**src/rtl/hub75_scan_seq.sv**
```systemverilog
// hub75_scan_seq
//   Row/bit-plane scan sequencer for HUB75 LED panels with global brightness.
//   A front FSM requests each (row, plane) shift from a downstream shifter,
//   then blanks, latches and unblanks the panel for that step. A separate
//   display timer holds the panel unblanked for the BCM on-time of the
//   latched plane. Because the timer is separate, the next shift runs while
//   the current plane is displayed.
//
// Ports
//   clk, rst_n            clock, asynchronous active-low reset
//   ctrl_run              1 = scan continuously, 0 = stop at next step boundary
//   cfg_pre_latch_len     blanked cycles before the latch pulse (0 = none)
//   cfg_latch_len         latch pulse length minus 1
//   cfg_post_latch_len    blanked cycles after the latch pulse (0 = none)
//   cfg_bcm_bit_len       plane-0 display period minus 1
//   cfg_brightness        global on-fraction (b+1)/256
//   shift_req/row/plane   shift request towards the pixel shifter
//   shift_ack             one-cycle pulse: requested shift is complete
//   hub75_addr/le/blank   panel row address, latch enable, blank
//   frame_done            one-cycle pulse after the last row/plane is latched
module hub75_scan_seq #(
    parameter int N_ROWS    = 32,
    parameter int N_PLANES  = 8,
    parameter int BCM_LEN_W = 8,
    localparam int LOG_N_ROWS = (N_ROWS > 1) ? $clog2(N_ROWS) : 1,
    localparam int PLANE_W    = (N_PLANES > 1) ? $clog2(N_PLANES) : 1
) (
    input  logic                  clk,
    input  logic                  rst_n,
    input  logic                  ctrl_run,
    input  logic [7:0]            cfg_pre_latch_len,
    input  logic [7:0]            cfg_latch_len,
    input  logic [7:0]            cfg_post_latch_len,
    input  logic [BCM_LEN_W-1:0]  cfg_bcm_bit_len,
    input  logic [7:0]            cfg_brightness,
    output logic                  shift_req,
    output logic [LOG_N_ROWS-1:0] shift_row,
    output logic [PLANE_W-1:0]    shift_plane,
    input  logic                  shift_ack,
    output logic [LOG_N_ROWS-1:0] hub75_addr,
    output logic                  hub75_le,
    output logic                  hub75_blank,
    output logic                  frame_done
);

    // Timer width: period (BCM_LEN_W + N_PLANES bits) times (brightness+1)
    // (9 bits) never overflows.
    localparam int TW = BCM_LEN_W + N_PLANES + 9;
    localparam logic [TW-1:0]         T_ZERO     = {TW{1'b0}};
    localparam logic [TW-1:0]         T_ONE      = {{(TW-1){1'b0}}, 1'b1};
    localparam logic [LOG_N_ROWS-1:0] ROW_LAST   = LOG_N_ROWS'(N_ROWS - 1);
    localparam logic [LOG_N_ROWS-1:0] ROW_ONE    = {{(LOG_N_ROWS-1){1'b0}}, 1'b1};
    localparam logic [PLANE_W-1:0]    PLANE_LAST = PLANE_W'(N_PLANES - 1);
    localparam logic [PLANE_W-1:0]    PLANE_ONE  = {{(PLANE_W-1){1'b0}}, 1'b1};

    typedef enum logic [2:0] {
        ST_IDLE  = 3'd0,
        ST_SHIFT = 3'd1,
        ST_WAIT  = 3'd2,
        ST_PRE   = 3'd3,
        ST_LATCH = 3'd4,
        ST_POST  = 3'd5
    } state_t;

    state_t                  state_r, state_nxt_s;
    logic [7:0]              cnt_r, cnt_nxt_s;
    logic                    step_done_s;
    logic                    last_step_s;
    logic                    timer_idle_s;
    logic [TW-1:0]           dur_s, prod_s, on_s, off_s;
    logic [TW-1:0]           on_cnt_r, off_cnt_r;
    logic                    shift_req_r, le_r, blank_r, frame_done_r;
    logic [LOG_N_ROWS-1:0]   shift_row_r, addr_r;
    logic [PLANE_W-1:0]      shift_plane_r;

    assign shift_req   = shift_req_r;
    assign shift_row   = shift_row_r;
    assign shift_plane = shift_plane_r;
    assign hub75_addr  = addr_r;
    assign hub75_le    = le_r;
    assign hub75_blank = blank_r;
    assign frame_done  = frame_done_r;

    assign timer_idle_s = (on_cnt_r == T_ZERO) && (off_cnt_r == T_ZERO);
    assign last_step_s  = (shift_row_r == ROW_LAST) && (shift_plane_r == PLANE_LAST);

    // Display period and on-time for the plane currently held in shift_plane_r.
    always_comb begin
        dur_s  = ({{(TW-BCM_LEN_W){1'b0}}, cfg_bcm_bit_len} + T_ONE) << shift_plane_r;
        prod_s = dur_s * ({{(TW-8){1'b0}}, cfg_brightness} + T_ONE);
        on_s   = prod_s >> 4'd8;
        off_s  = dur_s - on_s;
    end

    // Front FSM next-state and phase counter.
    always_comb begin
        state_nxt_s = state_r;
        cnt_nxt_s   = cnt_r;
        step_done_s = 1'b0;
        case (state_r)
            ST_IDLE: begin
                if (ctrl_run) state_nxt_s = ST_SHIFT;
                else          state_nxt_s = ST_IDLE;
            end
            ST_SHIFT: begin
                // shift_req_r is high throughout SHIFT; the qualifier keeps a
                // stray ack from ever advancing the FSM.
                if (shift_req_r && shift_ack) state_nxt_s = ST_WAIT;
                else                          state_nxt_s = ST_SHIFT;
            end
            ST_WAIT: begin
                // The previous plane must finish before the panel is relatched.
                if (!timer_idle_s) begin
                    state_nxt_s = ST_WAIT;
                end else if (cfg_pre_latch_len != 8'd0) begin
                    state_nxt_s = ST_PRE;
                    cnt_nxt_s   = cfg_pre_latch_len - 8'd1;
                end else begin
                    state_nxt_s = ST_LATCH;
                    cnt_nxt_s   = cfg_latch_len;
                end
            end
            ST_PRE: begin
                if (cnt_r == 8'd0) begin
                    state_nxt_s = ST_LATCH;
                    cnt_nxt_s   = cfg_latch_len;
                end else begin
                    cnt_nxt_s   = cnt_r - 8'd1;
                end
            end
            ST_LATCH: begin
                if (cnt_r != 8'd0) begin
                    cnt_nxt_s = cnt_r - 8'd1;
                end else if (cfg_post_latch_len != 8'd0) begin
                    state_nxt_s = ST_POST;
                    cnt_nxt_s   = cfg_post_latch_len - 8'd1;
                end else begin
                    step_done_s = 1'b1;
                    if (ctrl_run) state_nxt_s = ST_SHIFT;
                    else          state_nxt_s = ST_IDLE;
                end
            end
            ST_POST: begin
                if (cnt_r != 8'd0) begin
                    cnt_nxt_s = cnt_r - 8'd1;
                end else begin
                    step_done_s = 1'b1;
                    if (ctrl_run) state_nxt_s = ST_SHIFT;
                    else          state_nxt_s = ST_IDLE;
                end
            end
            default: begin
                state_nxt_s = ST_IDLE;
                cnt_nxt_s   = 8'd0;
            end
        endcase
    end

    // FSM state, counter and registered panel/shift control outputs.
    always_ff @(posedge clk or negedge rst_n) begin
        if (!rst_n) begin
            state_r      <= ST_IDLE;
            cnt_r        <= 8'd0;
            shift_req_r  <= 1'b0;
            le_r         <= 1'b0;
            addr_r       <= {LOG_N_ROWS{1'b0}};
            frame_done_r <= 1'b0;
        end else begin
            state_r      <= state_nxt_s;
            cnt_r        <= cnt_nxt_s;
            shift_req_r  <= (state_nxt_s == ST_SHIFT);
            le_r         <= (state_nxt_s == ST_LATCH);
            frame_done_r <= step_done_s && last_step_s;
            // Address only moves on LATCH entry, when the display timer is idle.
            if ((state_nxt_s == ST_LATCH) && (state_r != ST_LATCH)) addr_r <= shift_row_r;
            else                                                     addr_r <= addr_r;
        end
    end

    // Scan position: advances once per completed step and survives a stop.
    always_ff @(posedge clk or negedge rst_n) begin
        if (!rst_n) begin
            shift_row_r   <= {LOG_N_ROWS{1'b0}};
            shift_plane_r <= {PLANE_W{1'b0}};
        end else if (step_done_s) begin
            if (shift_plane_r == PLANE_LAST) begin
                shift_plane_r <= {PLANE_W{1'b0}};
                if (shift_row_r == ROW_LAST) shift_row_r <= {LOG_N_ROWS{1'b0}};
                else                         shift_row_r <= shift_row_r + ROW_ONE;
            end else begin
                shift_plane_r <= shift_plane_r + PLANE_ONE;
            end
        end else begin
            shift_row_r   <= shift_row_r;
            shift_plane_r <= shift_plane_r;
        end
    end

    // Display timer: on-phase (unblanked) then off-phase (blanked), then idle.
    // blank_r always equals (on_cnt_r == 0).
    always_ff @(posedge clk or negedge rst_n) begin
        if (!rst_n) begin
            on_cnt_r  <= T_ZERO;
            off_cnt_r <= T_ZERO;
            blank_r   <= 1'b1;
        end else if (step_done_s) begin
            on_cnt_r  <= on_s;
            off_cnt_r <= off_s;
            blank_r   <= (on_s == T_ZERO);
        end else if (on_cnt_r != T_ZERO) begin
            on_cnt_r  <= on_cnt_r - T_ONE;
            blank_r   <= (on_cnt_r == T_ONE);
        end else if (off_cnt_r != T_ZERO) begin
            off_cnt_r <= off_cnt_r - T_ONE;
            blank_r   <= 1'b1;
        end else begin
            blank_r   <= 1'b1;
        end
    end

endmodule

```
**config.mk**
```make
export PLATFORM = asap7
export DESIGN_NAME = hub75_scan_seq
export DESIGN_NICKNAME = d
export VERILOG_FILES = /design/src/rtl/hub75_scan_seq.sv
export SDC_FILE = /design/constraint.sdc
export NUM_CORES = 1
export LEC_CHECK = 0
export BUFFER_PORTS_ARGS = -buffer_cell BUFx2_ASAP7_75t_R
export CORE_MARGIN = 1.2
export CORE_UTILIZATION = 35
export CORNER = WC
export CTS_CLUSTER_DIAMETER = 50
export DETAILED_ROUTE_END_ITERATION = 10
export PLACE_DENSITY = 0.5
export SLEW_MARGIN = 40
export SYNTH_ARGS = -nofsm -noshare
export SYNTH_HDL_FRONTEND = slang
export SYNTH_SLANG_ARGS = --single-unit
export TNS_END_PERCENT = 10
```
**constraint.sdc**
```tcl
# times in ps, capacitances in fF
create_clock -name clk -period 2850 [get_ports clk]
set_input_delay 570 -clock clk [delete_from_list [all_inputs] [get_ports clk]]
set_output_delay 570 -clock clk [all_outputs]
set_load 0.5 [all_outputs]
```
## Yosys cells after proc, flatten, opt, wreduce, memory -nomap -nowiden

Index checks and enable logic that the tools add are counted.

| cells by class | value |
|---|---|
| add/subtract/negate cells | 10 |
| multiply operators | 1 |
| div/mod/pow operators | 0 |
| order comparisons | 0 |
| equal/unequal tests | 15 |
| shift operators | 1 |
| mux-type cells | 29 |
| bitwise operators | 1 |
| reductions and logical operators | 21 |

Operators with widths:

| kind | number |
|---|---|
| $mux 25 | 5 |
| $logic_not 25->1 | 3 |
| $reduce_bool 25->1 | 2 |
| $sub 25x1->25 const B | 2 |
| $mux 8 | 6 |
| $pmux 8 s5 | 1 |
| $eq 25x1->1 const B | 1 |
| $mul 25x9->25 | 1 |
| $shl 9x3->25 | 1 |
| $sub 25x17->25 | 1 |
| $reduce_bool 8->1 | 3 |
| $sub 8x1->8 const B | 3 |
| $mux 3 | 7 |
| $add 8x1->9 const B | 2 |
| $pmux 3 s6 | 1 |
| $eq 3x3->1 const B | 4 |
| $logic_not 8->1 | 1 |
| $eq 3x1->1 const B | 2 |
| $eq 3x2->1 const B | 2 |
| $mux 1 | 6 |
| $ne 2x2->1 const B | 3 |
| $ne 3x3->1 const B | 2 |
| $add 5x1->5 const B | 1 |
| $eq 5x5->1 const B | 1 |
| other kinds (11) | 17 |

| word-level totals | value |
|---|---|
| register bits after elaboration | 78 |
| bits in latches | 0 |
| RAM bits | 0 |
| ROM bits | 0 |
| output and inout bits | 17 |
| word-level logic and storage cells | 89 |
| memories | 0 |

## Longest topological paths before layout

Gate-level depths: netlist (run 1).

| depth | value |
|---|---|
| depth after elaboration | 6 |
| depth in mapped cells | 37 |
| gate-level depth less buffers | 34 |

## Worst setup path after synthesis (run 1)

Ideal clock, no wire load.

| timing | value |
|---|---|
| path kind | in2reg |
| start point | input port cfg_bcm_bit_len[0] |
| end point | register off_cnt_r[15] |
| arrival | 2248.8 ps |
| required time | 2838.0 ps |
| slack | 589.2 ps |
| cell stages on the path | 34 |
| path buffers | 2 |
| cell sequence | BUFx6f -> AND3x1 -> AND2x2 -> XOR2x2 -> OA211x2 -> AO21x1 -> AO21x1 -> BUFx2 -> AND2x2 -> FAx1 -> INVx1 -> FAx1 -> XOR2x2 -> FAx1 -> XOR2x2 -> AND5x1 -> AND5x1 -> INVx1 -> OAI21x1 -> AND3x2 -> AO211x2 -> INVx1 -> FAx1 -> AO21x1 -> AND4x1 -> AOI211x1 -> MAJx2 -> MAJx2 -> AO222x2 -> NAND2x1 -> AND5x1 -> OR4x2 -> XNOR2x2 -> AO21x2 |

| on the way | value |
|---|---|
| cells in the longest elaborated chain, start to end | 5 |

Ends and longest elaborated chain:

| what | RTL line | source |
|---|---|---|
| from (decl) | 34 | `input logic [BCM_LEN_W-1:0] cfg_bcm_bit_len,` |
| $add 8x1->9 * | 89 | `dur_s = ({{(TW-BCM_LEN_W){1'b0}}, cfg_bcm_bit_len} + T_ONE) << shift_plane_r;` |
| $shl 9x3->25 * | 89 |  |
| $mul 25x9->25 | 90 | `prod_s = dur_s * ({{(TW-8){1'b0}}, cfg_brightness} + T_ONE);` |
| $sub 25x17->25 * | 92 | `off_s = dur_s - on_s;` |
| $mux 25 * | 206 | `end else if (step_done_s) begin` |
| to (signal assigned) | 208 | `off_cnt_r <= off_s;` |
| to (signal assigned) | 214 | `off_cnt_r <= off_cnt_r - T_ONE;` |
| to (decl) | 71 | `logic [TW-1:0] on_cnt_r, off_cnt_r;` |

Every way passes the cells marked *; elsewhere a longest branch is shown, timed or not.
A chain may end at the register's enable or synchronous reset.

## Final worst setup path (run 1)

Same ends and word-level chain as after synthesis.

==> impl_results.md, run 1 <==
- Xor/xnor share of the synthesized area: 15.5%
- Worst skew pair latency: 82 ps
- Layout Skew: 7.30 ps
- Std-Cell Rows: 79
- WL/cell: 2.23 um
- DIE WIDTH: 24.0 um
- Critical Path Fanout Max: 14
- PnR worst setup slack: 523 ps
- 1st-iter DRT viols: 282
- Worst path slowest cell: AO21x1
- Final worst path period need: 2327 ps
- Drt pass-1 iters: 4
- GRT Util Overall: 7.51%
- Fillers: 2411
- Final wirelength: 3.61 mm
- Status: complete, no violations
- FMAX: 430 MHz
- Vias in the first global route: 10898
- Rel. slew slack: 42.6%
- Compound-cell area share of the yosys netlist: 20.0%
- H-tree Lvls: 3
- Mean Syn Cell Area: 0.121 um^2
- Main combinational cell family by area after synthesis: simple AND/OR/NAND/NOR gates
- Placed Cells: 1599
- Global-route wire length before repair: 5.70 mm
- Post-synth top area share: 18.0%
- RSZ-0062 raised after global routing: no
- Fin. Hold Viols: 0
- Cell Count, Final, Fillers Out: 1623
- Critical Path RT: 2921 ps
- Share of cells above drive strength 1: 37.0%
- Crit. End Element: register
- Hold crit path type: register to register
- Largest net degree at the start of global routing: 40
- Post-CTS Resized: 0
- R2R Setup Slk: 921 ps
- Yosys top cell by area: DFFASRHQNx1
- Critical Path Start Type: input port
- GP Congestion: 0.552
- Adder-cell share of the synthesized area: 11.2%
- Diodes inserted: 0
- Seq cells post-synth: 78
- Type of the worst setup path: input port to register
- Final setup viols: 0
- Top post-synthesis cells by area: DFFASRHQNx1 (18%), XNOR2x2 (12%), FAx1 (9.0%)
- WL M4: 167 um
- Final Util: 38.1%
- Slew Viols, Final: 0
- Yosys cell types: 52
- YS warnings: 1
- Core Area: 461 um^2
- Simple-gate share of the synthesized area: 26.8%
- IO buf count: 60
- Area Overhead vs Synth: 7.15%
- Final TNS setup: 0 ps
- Area of the mapped netlist: 164 um^2
- GRT Residual Overflow: 0
- Clock Pin Slew Worst Setup and Hold Paths: 24 ps
- HPWL after DPL: 2.96 mm
- Register area share after synthesis: 18.0%
- Post-route DRC: 0
- Ys flop type: DFFASRHQNx1
- Vias: 11824
- IO Count: 61
- Syn Inst Count: 1358
- Synth async-reset ratio: 100%
- CTS Buf Count: 9
- Clock tree from TritonCTS: done
- CP max stage delay: 100 ps
- Post-DRT Antenna Nets: 0
- Clock root buffer: BUFx8
- Postcts setup bufs: 0
- Nets: 1576
- CTS Hold Buffers Added: 0
- Routed vias/inst: 7.29
- Fin crit share: 81.7%
- Die height: 24.0 um
- Die Area: 578 um^2
- Worst-Margin Slew: 184 ps
- CTS Buffer Depth: 2
- DRT M2 WL: 1.55 mm
- Initial Utilization: 35.6%
- M3 Routed Length: 1.86 mm
- Max_cap viols: 0
- CTS sink cnt: 78
- Critical Path AT: 2398 ps
- Dpl ws: 435 ps
## routing by layer
layer	GRT usage [%]	up-vias	share of wire [%]
M3	15.8	375	51
M1	-	4507	-
M4	1.11	36	4.6
M5	1.04	0	1.1
M2	18.3	6906	43
M7	0	-	0
M6	0	0	0
## critical path, delay by kind of cell
| kind | cells | cell delay (ps) |
|---|---|---|
| buf+inv | 5 | 159 |
| xor+xnor | 4 | 244 |
| fa+ha+maj | 6 | 429 |
| simple gates | 11 | 585 |
| compound gates | 8 | 403 |
## per-stage QoR
step	area, um^2	hold slack [ps]
2_1_floorplan	167	77.9
3_3_place_gp	171	80.1
3_5_place_dp	173	82.0
4_1_cts	175	81.4
5_1_grt	176	88.1
6_report	176	81.4
## cell usage after synthesis, types with 17 or more instances
cell / count
AND2x2: 125
AND3x1: 91
AND4x1: 30
AO21x1: 97
AO22x1: 17
AOI21x1: 31
BUFx2: 62
DFFASRHQNx1: 78
FAx1: 72
INVx1: 180
MAJx2: 28
NAND2x1: 64
NOR2x1: 63
OA211x2: 17
OA21x2: 44
OAI21x1: 21
OR2x2: 40
OR3x1: 23
XNOR2x2: 118
XOR2x2: 36
## path summary, 6_finish.rpt
kind                                            start                   endpoint  cells after the start
min in group asynchronous                       rst_n    on_cnt_r[3]$_DFFE_PN0P_                      1
max in group asynchronous                       rst_n   shift_row[1]$_DFFE_PN0P_                      5
max reg2reg                shift_plane[0]$_DFFE_PN0P_  off_cnt_r[15]$_DFFE_PN0P_                     34
min reg2reg                  on_cnt_r[24]$_DFFE_PN0P_   on_cnt_r[24]$_DFFE_PN0P_                      1
max                                cfg_bcm_bit_len[0]  off_cnt_r[15]$_DFFE_PN0P_                     34
min                          on_cnt_r[24]$_DFFE_PN0P_   on_cnt_r[24]$_DFFE_PN0P_                      1
## registers in the layout, summed over array words and instances, names as in the netlist
register	cells
off_cnt_r	25
on_cnt_r	25
cnt_r	8
hub75_addr	5
shift_row	5
shift_plane	3
state_r	3
frame_done	1
hub75_blank	1
hub75_le	1
shift_req	1
## cells by family after synthesis
family	count (synthesis)
buffers and inverters	255
xor gates and xnor gates	158
DFF	78
and+or+nand+nor	480
other	1
adders and majority gates	100
AOI/OAI and AO/OA	286
## final cells by class
| cell class | count | area (um^2) | area share, % |
|---|---|---|---|
| clock buffer | 12 | 1.92 | 1.09 |
| clock inverter | 4 | 0.365 | 0.207 |
| inverter | 183 | 8.08 | 4.60 |
| multi-input combinational | 1024 | 121 | 68.6 |
| sequential | 78 | 29.6 | 16.8 |
| tap | 158 | 4.61 | 2.62 |
| tie | 78 | 3.41 | 1.94 |
| timing repair buffer | 86 | 7.20 | 4.10 |
## cells in the final DEF (no fill, tap or decap), types with 14 or more instances in the layout
| cell type | instances |
|---|---|
| AOI21x1 | 31 |
| OAI21x1 | 21 |
| MAJx2 | 28 |
| BUFx2 | 71 |
| XOR2x2 | 36 |
| OA211x2 | 17 |
| OR2x2 | 40 |
| OR4x1 | 14 |
| NOR2x1 | 63 |
| XNOR2x2 | 118 |
| DFFASRHQNx1 | 78 |
| AND4x1 | 30 |
| AND2x2 | 125 |
| FAx1 | 72 |
| AO32x1 | 14 |
| AND3x1 | 91 |
| OR3x1 | 23 |
| INVx1 | 180 |
| TIEHIx1 | 78 |
| AO21x1 | 97 |
| AO22x1 | 17 |
| OA21x2 | 44 |
| NAND2x1 | 64 |
Power of run 1 is not shown: default switching activity piles up to over one toggle a cycle in this logic, so the estimate is an artifact.
==> run 2: changes to the inputs <==
- ABC_AREA: not set -> 1
- PLACE_DENSITY: 0.5 -> 0.51
- clock period: 2850 -> 2130 ps (I/O delays scaled with it)
==> run 2 against run 1 <==
  * Die area grew 7.3%
  * Register-to-register slack lost 480 ps
  * First-iteration DRC count shrank 24%
  * Global-route usage grew 0.34 points
  * Synthesized area grew 8.1%
  * Sequential share of layout area shrank 1.3 points
  * Core utilization grew 0.23 points
  * Worst setup slack lost 270 ps
  * Synthesized cell count grew 17%
  * Critical path depth grew 3
  * Final area grew 8.6%
  * Clock skew shrank 1.2 ps
  * Critical path type unchanged
  * Critical endpoint is now off_cnt_r[23]$_DFFE_PN0P_
  * Highest routed layer unchanged
==> impl_results.md, run 2 <==
- H-tree Lvls: 3 (unchanged)
- Largest net degree at the start of global routing: 58 (was 40)
- Worst-Margin Slew: 179 ps (was 184 ps)
- Fin. Hold Viols: 0 (unchanged)
- Drt pass-1 iters: 4 (unchanged)
- Share of cells above drive strength 1: 24.4% (was 37.0%)
- Area Overhead vs Synth: 7.66% (was 7.15%)
- Commonest non-fill, non-tap cells in the layout: INVx1 (296), NAND2x1 (170), NOR2x1 (143) (was INVx1 (180), AND2x2 (125), XNOR2x2 (118))
- Power per cell area: 1650 nW/um^2
- RSZ-0062 raised after global routing: no (unchanged)
- Post-route DRC: 0 (unchanged)
- CTS Buffer Depth: 2 (unchanged)
- Most frequent cell after synthesis: INVx1 (unchanged)
- Postcts setup bufs: 0 (unchanged)
- Final setup viols: 0 (unchanged)
- CTS sink cnt: 78 (unchanged)
- Cell mode on critical path: OAI21x1
- Mean Syn Cell Area: 0.112 um^2 (was 0.121 um^2)
- Register area share after synthesis: 16.7% (was 18.0%)
- Yosys top cell by area: DFFASRHQNx1 (unchanged)
- IO Count: 61 (unchanged)
- 1st-iter DRT viols: 215 (was 282)
- FMAX: 533 MHz
- Ys flop type: DFFASRHQNx1 (unchanged)
- Critical Path Start Type: input port (unchanged)
- Post-synth top area share: 16.7% (was 18.0%)
- Die Area: 620 um^2 (was 578 um^2)
- GRT Residual Overflow: 0 (unchanged)
- Std-Cell Rows: 82 (was 79)
- IO buf count: 60 (unchanged)
- Worst path slowest cell: FAx1 (was AO21x1)
- Most common cell after layout, fill and taps aside: INVx1 (unchanged)
- Final wirelength: 3.96 mm (was 3.61 mm)
- Status: complete, no violations (unchanged)
- CTS Buf Count: 9 (unchanged)
- Core Area: 497 um^2 (was 461 um^2)
- Vias in the first global route: 12145 (was 10898)
- Critical Path Fanout Max: 7 (was 14)
- YS warnings: 1 (unchanged)
- Top post-synthesis cells by area: DFFASRHQNx1 (17%), NAND2x1 (8.4%), FAx1 (8.3%) (was DFFASRHQNx1 (18%), XNOR2x2 (12%), FAx1 (9.0%))
- WL/cell: 2.11 um (was 2.23 um)
- Post-DRT Antenna Nets: 0 (unchanged)
- Fin crit share: 88.1%
- HPWL after DPL: 3.30 mm (was 2.96 mm)
- CTS Hold Buffers Added: 0 (unchanged)
- Die height: 24.9 um (was 24.0 um)
- Type of the worst setup path: input port to register (unchanged)
- HP Start: shift_row[3]$_DFFE_PN0P_ (was on_cnt_r[24]$_DFFE_PN0P_)
- DIE WIDTH: 24.9 um (was 24.0 um)
- Area of the mapped netlist: 177 um^2 (was 164 um^2)
- Critical Path AT: 1926 ps (was 2398 ps)
- Clock root buffer: BUFx8 (unchanged)
- Syn Inst Count: 1588 (was 1358)
- Worst r2r src: shift_plane[0]$_DFFE_PN0P_ (unchanged)
- Diodes inserted: 0 (unchanged)
- CP max stage delay: 105 ps (was 100 ps)
- Vias: 12994 (was 11824)
- Final TNS setup: 0 ps (unchanged)
- Rel. slew slack: 44.0% (was 42.6%)
- Crit. End Element: register (unchanged)
- Nets: 1823 (was 1576)
- Critical Path RT: 2179 ps (was 2921 ps)
- Synth async-reset ratio: 100% (unchanged)
- Post-CTS Resized: 0 (unchanged)
- Worst skew pair latency: 81 ps (was 82 ps)
- Routed vias/inst: 6.93 (was 7.29)
- Hold crit path type: register to register (unchanged)
- CP bufs+invs: 5 (unchanged)
- Fillers: 2582 (was 2411)
- Yosys cell types: 43 (was 52)
- GRT Util Overall: 7.84% (was 7.51%)
- Placed inst area: 187 um^2 (was 173 um^2)
- Critical Path Start: cfg_bcm_bit_len[0] (unchanged)
- Layout Skew: 6.06 ps (was 7.30 ps)
- Clock tree from TritonCTS: done (unchanged)
- Final worst path period need: 1877 ps
- VDD IR max: 0.000857 V
- Max_cap viols: 0 (unchanged)
- Global-route wire length before repair: 6.28 mm (was 5.70 mm)
- Slew Viols, Final: 0 (unchanged)
- Initial Utilization: 35.7% (was 35.6%)
- Clock Pin Slew Worst Setup and Hold Paths: 30 ps (was 24 ps)
- GP Congestion: 0.568 (was 0.552)
- Regs by FF count: off_cnt_r: 25 flops, on_cnt_r: 25 flops, cnt_r: 8 flops (unchanged)
- Cell leakage power: 2170 nW
- Post-route cell area: 191 um^2 (was 176 um^2)
- Seq cells post-synth: 78 (unchanged)
- Most common library cells after synthesis: INVx1 (298), NAND2x1 (170), NOR2x1 (143), AND2x2 (138), AOI21x1 (109) (was INVx1 (180), AND2x2 (125), XNOR2x2 (118), AO21x1 (97), AND3x1 (91))
- Kind of cell adding the most delay to the critical path: simple AND/OR/NAND/NOR gates (unchanged)
-- run 2: cell types whose count changed after synthesis, sizes merged, moves of 25 or more --
| cell | before | now |
|---|---|---|
| OAI21 | 21 | 107 |
| NOR2 | 63 | 154 |
| NAND2 | 65 | 179 |
| AOI21 | 31 | 109 |
| XNOR2 | 121 | 18 |
| XOR2 | 37 | 82 |
| AND3 | 93 | 62 |
| MAJ | 28 | 1 |
| AND4 | 31 | 6 |
| INV | 183 | 301 |
| OR2 | 40 | 5 |
-- run 2: cell type report --
type | instances | area, um^2 | share of cell area, %
Tap cell | 164 | 4.78 | 2.51
Clock buffer | 9 | 1.57 | 0.825
Inverter | 301 | 13.2 | 6.93
Clock inverter | 7 | 0.991 | 0.519
Timing Repair Buffer | 91 | 7.54 | 3.95
Tie cell | 78 | 3.41 | 1.79
Sequential cell | 78 | 29.6 | 15.5
Multi-Input combinational cell | 1148 | 130 | 68.0
-- run 2: per-stage QoR --
| stage | utilization [%] | worst slack (ps) | hold slack [ps] | power [W] | cells |
|---|---|---|---|---|---|
| after detailed placement | 37.5 | 156 | 83.1 | 0.000290 | 1848 |
| final | 38.4 | 253 | 82.6 | 0.000316 | 1876 |
| after CTS | 38.0 | 242 | 83.0 | 0.000318 | 1864 |
| after floorplan | - | 305 | 77.9 | 0.000264 | 1665 |
| after global routing | 38.4 | 178 | 85.8 | 0.000333 | 1876 |
| after global placement | 37.5 | 166 | 81.0 | 0.000289 | 1844 |
-- run 2: final timing paths --
| kind | end | slack (ps) | cells past startpoint |
|---|---|---|---|
| worst min register to register | hub75_addr[3]$_DFFE_PN0P_ | 83 | 1 |
| max in group asynchronous | on_cnt_r[5]$_DFFE_PN0P_ | 1617 | 3 |
| worst min-delay path | hub75_addr[3]$_DFFE_PN0P_ | 83 | 1 |
| worst max register to register | off_cnt_r[23]$_DFFE_PN0P_ | 443 | 34 |
| min in group asynchronous | hub75_addr[3]$_DFFE_PN0P_ | 350 | 1 |
| worst max-delay path | off_cnt_r[23]$_DFFE_PN0P_ | 253 | 37 |
-- run 2: layer usage --
metal / vias to the layer above / wire length, um / GRT usage (%)
M4: 64 / 166 / 0.592
M1: 5029 / - / -
M3: 410 / 2030 / 16.5
M2: 7491 / 1680 / 19.3
M7: - / 0 / 0
M6: 0 / 0 / 0
M5: 0 / 83 / 1.53
-- run 2: kinds of logic after synthesis --
group,after synthesis,synth area share (%)
AOI/OAI and AO/OA,382,24.2
xor gates and xnor gates,100,9.06
adders and majority gates,73,8.36
buffers and inverters,361,10.1
DFF,78,16.7
other,1,0.0247
and+or+nand+nor,593,31.6
-- run 2: where the power goes --
group | switching (W) | internal (W)
registers | 0.00000375 | 0.0000338
clock network | 0.0000152 | 0.0000131
logic | 0.000144 | 0.000104
total | 0.000163 | 0.000151
Note: power is estimated with default switching activity, not from simulation.
==> run 3: changes to the inputs <==
- ABC_AREA: 1 -> not set
- GPL_ROUTABILITY_DRIVEN: not set -> 0
- PLACE_DENSITY: 0.51 -> not set
==> run 3 against run 2 <==
  * Final cell count is 13% lower
  * Via count fell by 7.7%
  * Register-to-register slack got worse by 140 ps
  * Hold slack got worse by 1.0 ps
  * Clock skew fell by 0.91 ps
  * Flip-flop and latch count unchanged
  * Worst setup slack got worse by 170 ps
  * Sequential share of layout area rose by 1.3 points
  * Die area is 6.8% lower
  * Wire length is 13% lower
  * Critical path depth decreased by 4
  * Count of clock-buffer cells in the layout rose by 4
  * Critical endpoint is now off_cnt_r[15]$_DFFE_PN0P_
==> impl_results.md, run 3 (synthesis gave the netlist of run 1 again) <==
- Crit. End Element: register (unchanged)
- FMAX: 489 MHz (was 533 MHz)
- Nets: 1586 (was 1823)
- Clock root buffer: BUFx8 (unchanged)
- Rel. slew slack: 45.0% (was 44.0%)
- Critical Path Start: cfg_bcm_bit_len[1] (was cfg_bcm_bit_len[0])
- Core Area: 461 um^2 (was 497 um^2)
- CTS Hold Buffers Added: 0 (unchanged)
- Final setup viols: 0 (unchanged)
- Final wirelength: 3.45 mm (was 3.96 mm)
- IO Count: 61 (unchanged)
- Share of cells above drive strength 1: 37.4% (was 24.4%)
- CP max stage delay: 101 ps (was 105 ps)
- Max_cap viols: 0 (unchanged)
- Die Area: 578 um^2 (was 620 um^2)
- IO buf count: 60 (unchanged)
- Largest net degree at the start of global routing: 49 (was 58)
- Global-route wire length before repair: 5.51 mm (was 6.28 mm)
- Fillers: 2315 (was 2582)
- PnR worst setup slack: 84.8 ps (was 253 ps)
- GRT Residual Overflow: 0 (unchanged)
- Worst-Margin Slew: 176 ps (was 179 ps)
- Type of the worst setup path: input port to register (unchanged)
- Kind of cell adding the most delay to the critical path: simple AND/OR/NAND/NOR gates (unchanged)
- Post-route DRC: 0 (unchanged)
- CTS Buffer Depth: 2 (unchanged)
- Hold crit path type: register to register (unchanged)
- Vias: 11993 (was 12994)
- CP bufs+invs: 4 (was 5)
- Diodes inserted: 0 (unchanged)
- Routed vias/inst: 7.34 (was 6.93)
- CTS Buf Count: 9 (unchanged)
- GRT Util Overall: 7.14% (was 7.84%)
- GRT busiest layer: M2 (unchanged)
- Global Route M4 Usage: 1.41% (was 0.592%)
- Std-Cell Rows: 79 (was 82)
- Multi-input logic area: 121 um^2 (was 130 um^2)
- Slew Viols, Final: 0 (unchanged)
- CTS sink cnt: 78 (unchanged)
- Postcts setup bufs: 0 (unchanged)
- Vias in the first global route: 10978 (was 12145)
- DIE WIDTH: 24.0 um (was 24.9 um)
- Post-CTS Resized: 0 (unchanged)
- Fin. Hold Viols: 0 (unchanged)
- Post-DRT Antenna Nets: 0 (unchanged)
- HP Start: on_cnt_r[24]$_DFFE_PN0P_ (was shift_row[3]$_DFFE_PN0P_)
- Post-route cell area: 176 um^2 (was 191 um^2)
- Fin crit share: 96.0% (was 88.1%)
- Critical Path RT: 2200 ps (was 2179 ps)
- Dpl ws: -0.580 ps (was 156 ps)
- Regs by FF count: off_cnt_r: 25 flops, on_cnt_r: 25 flops, cnt_r: 8 flops (unchanged)
- Status: complete, no violations (unchanged)
- H-tree Lvls: 3 (unchanged)
- Initial Utilization: 35.6% (was 35.7%)
- Register Area: 29.6 um^2 (unchanged)
- Layout Skew: 5.16 ps (was 6.06 ps)
- Die height: 24.0 um (was 24.9 um)
- Commonest non-fill, non-tap cells in the layout: INVx1 (180), AND2x2 (125), XNOR2x2 (118) (was INVx1 (296), NAND2x1 (170), NOR2x1 (143))
- RSZ-0062 raised after global routing: no (unchanged)
- Clock tree from TritonCTS: done (unchanged)
- 1st-iter DRT viols: 233 (was 215)
- M2 usage: 17.5% (was 19.3%)
- Critical Path Start Type: input port (unchanged)
- HPWL after DPL: 2.81 mm (was 3.30 mm)
- Critical Path AT: 2115 ps (was 1926 ps)
- Worst skew pair latency: 80 ps (was 81 ps)
- Cell mode on critical path: FAx1 (was OAI21x1)
- Worst path slowest cell: FAx1 (unchanged)
- GRT M3 Usage: 14.5% (was 16.5%)
- Most common cell after layout, fill and taps aside: INVx1 (unchanged)
- Final worst path period need: 2045 ps (was 1877 ps)
- Worst r2r src: shift_plane[1]$_DFFE_PN0P_ (was shift_plane[0]$_DFFE_PN0P_)
- WL/cell: 2.11 um (about the same)
- Placed inst area: 173 um^2 (was 187 um^2)
- Drt pass-1 iters: 4 (unchanged)
- Area Overhead vs Synth: 7.55% (was 7.66%)
- Clock Pin Slew Worst Setup and Hold Paths: 25 ps (was 30 ps)
- Critical Path Fanout Max: 7 (unchanged)
-- run 3: final timing paths --
kind	endpoint	slack [ps]	cells after the start
hold / removal	on_cnt_r[24]$_DFFE_PN0P_	82	1
max in group asynchronous	hub75_addr[2]$_DFFE_PN0P_	1549	4
setup / recovery	off_cnt_r[15]$_DFFE_PN0P_	85	33
setup reg to reg	off_cnt_r[15]$_DFFE_PN0P_	308	33
hold reg to reg	on_cnt_r[24]$_DFFE_PN0P_	82	1
min in group asynchronous	on_cnt_r[4]$_DFFE_PN0P_	365	1
-- run 3: metrics by stage --
| stage | instances | utilization [%] | setup TNS, ps | hold WS, ps |
|---|---|---|---|---|
| after global placement | 1608 | 37.5 | 0 | 80.7 |
| after floorplan | 1435 | - | 0 | 77.9 |
| after detailed placement | 1613 | 37.6 | -0.580 | 83.0 |
| final | 1633 | 38.3 | 0 | 81.6 |
| after global routing | 1633 | 38.3 | 0 | 86.6 |
| after CTS | 1629 | 38.1 | 0 | 82.2 |
-- run 3: layout make-up --
class | count | area share (%)
inverter | 183 | 4.58
multi-input combinational | 1024 | 68.4
clock inverter | 3 | 0.157
clock buffer | 13 | 1.32
timing repair buffer | 96 | 4.28
tap | 158 | 2.61
sequential | 78 | 16.8
tie | 78 | 1.93
-- run 3: layer usage --
layer  part of all wire [%]  routed length (um)
M4                      7.7                 265
M5                      1.9                  67
M3                       50                1720
M6                        0                   0
M2                       41                1400
M7                        0                   0
-- run 3: worst register-to-register path: cells and delay by family, from the launching register on --
| family | cells | stage delay [ps] |
|---|---|---|
| and+or+nand+nor | 11 | 536 |
| adders and majority gates | 6 | 398 |
| DFF | 1 | 81 |
| AOI/OAI and AO/OA | 7 | 320 |
| xor gates and xnor gates | 3 | 185 |
| buffers and inverters | 6 | 294 |
Power of run 3 is left out for the same reason.
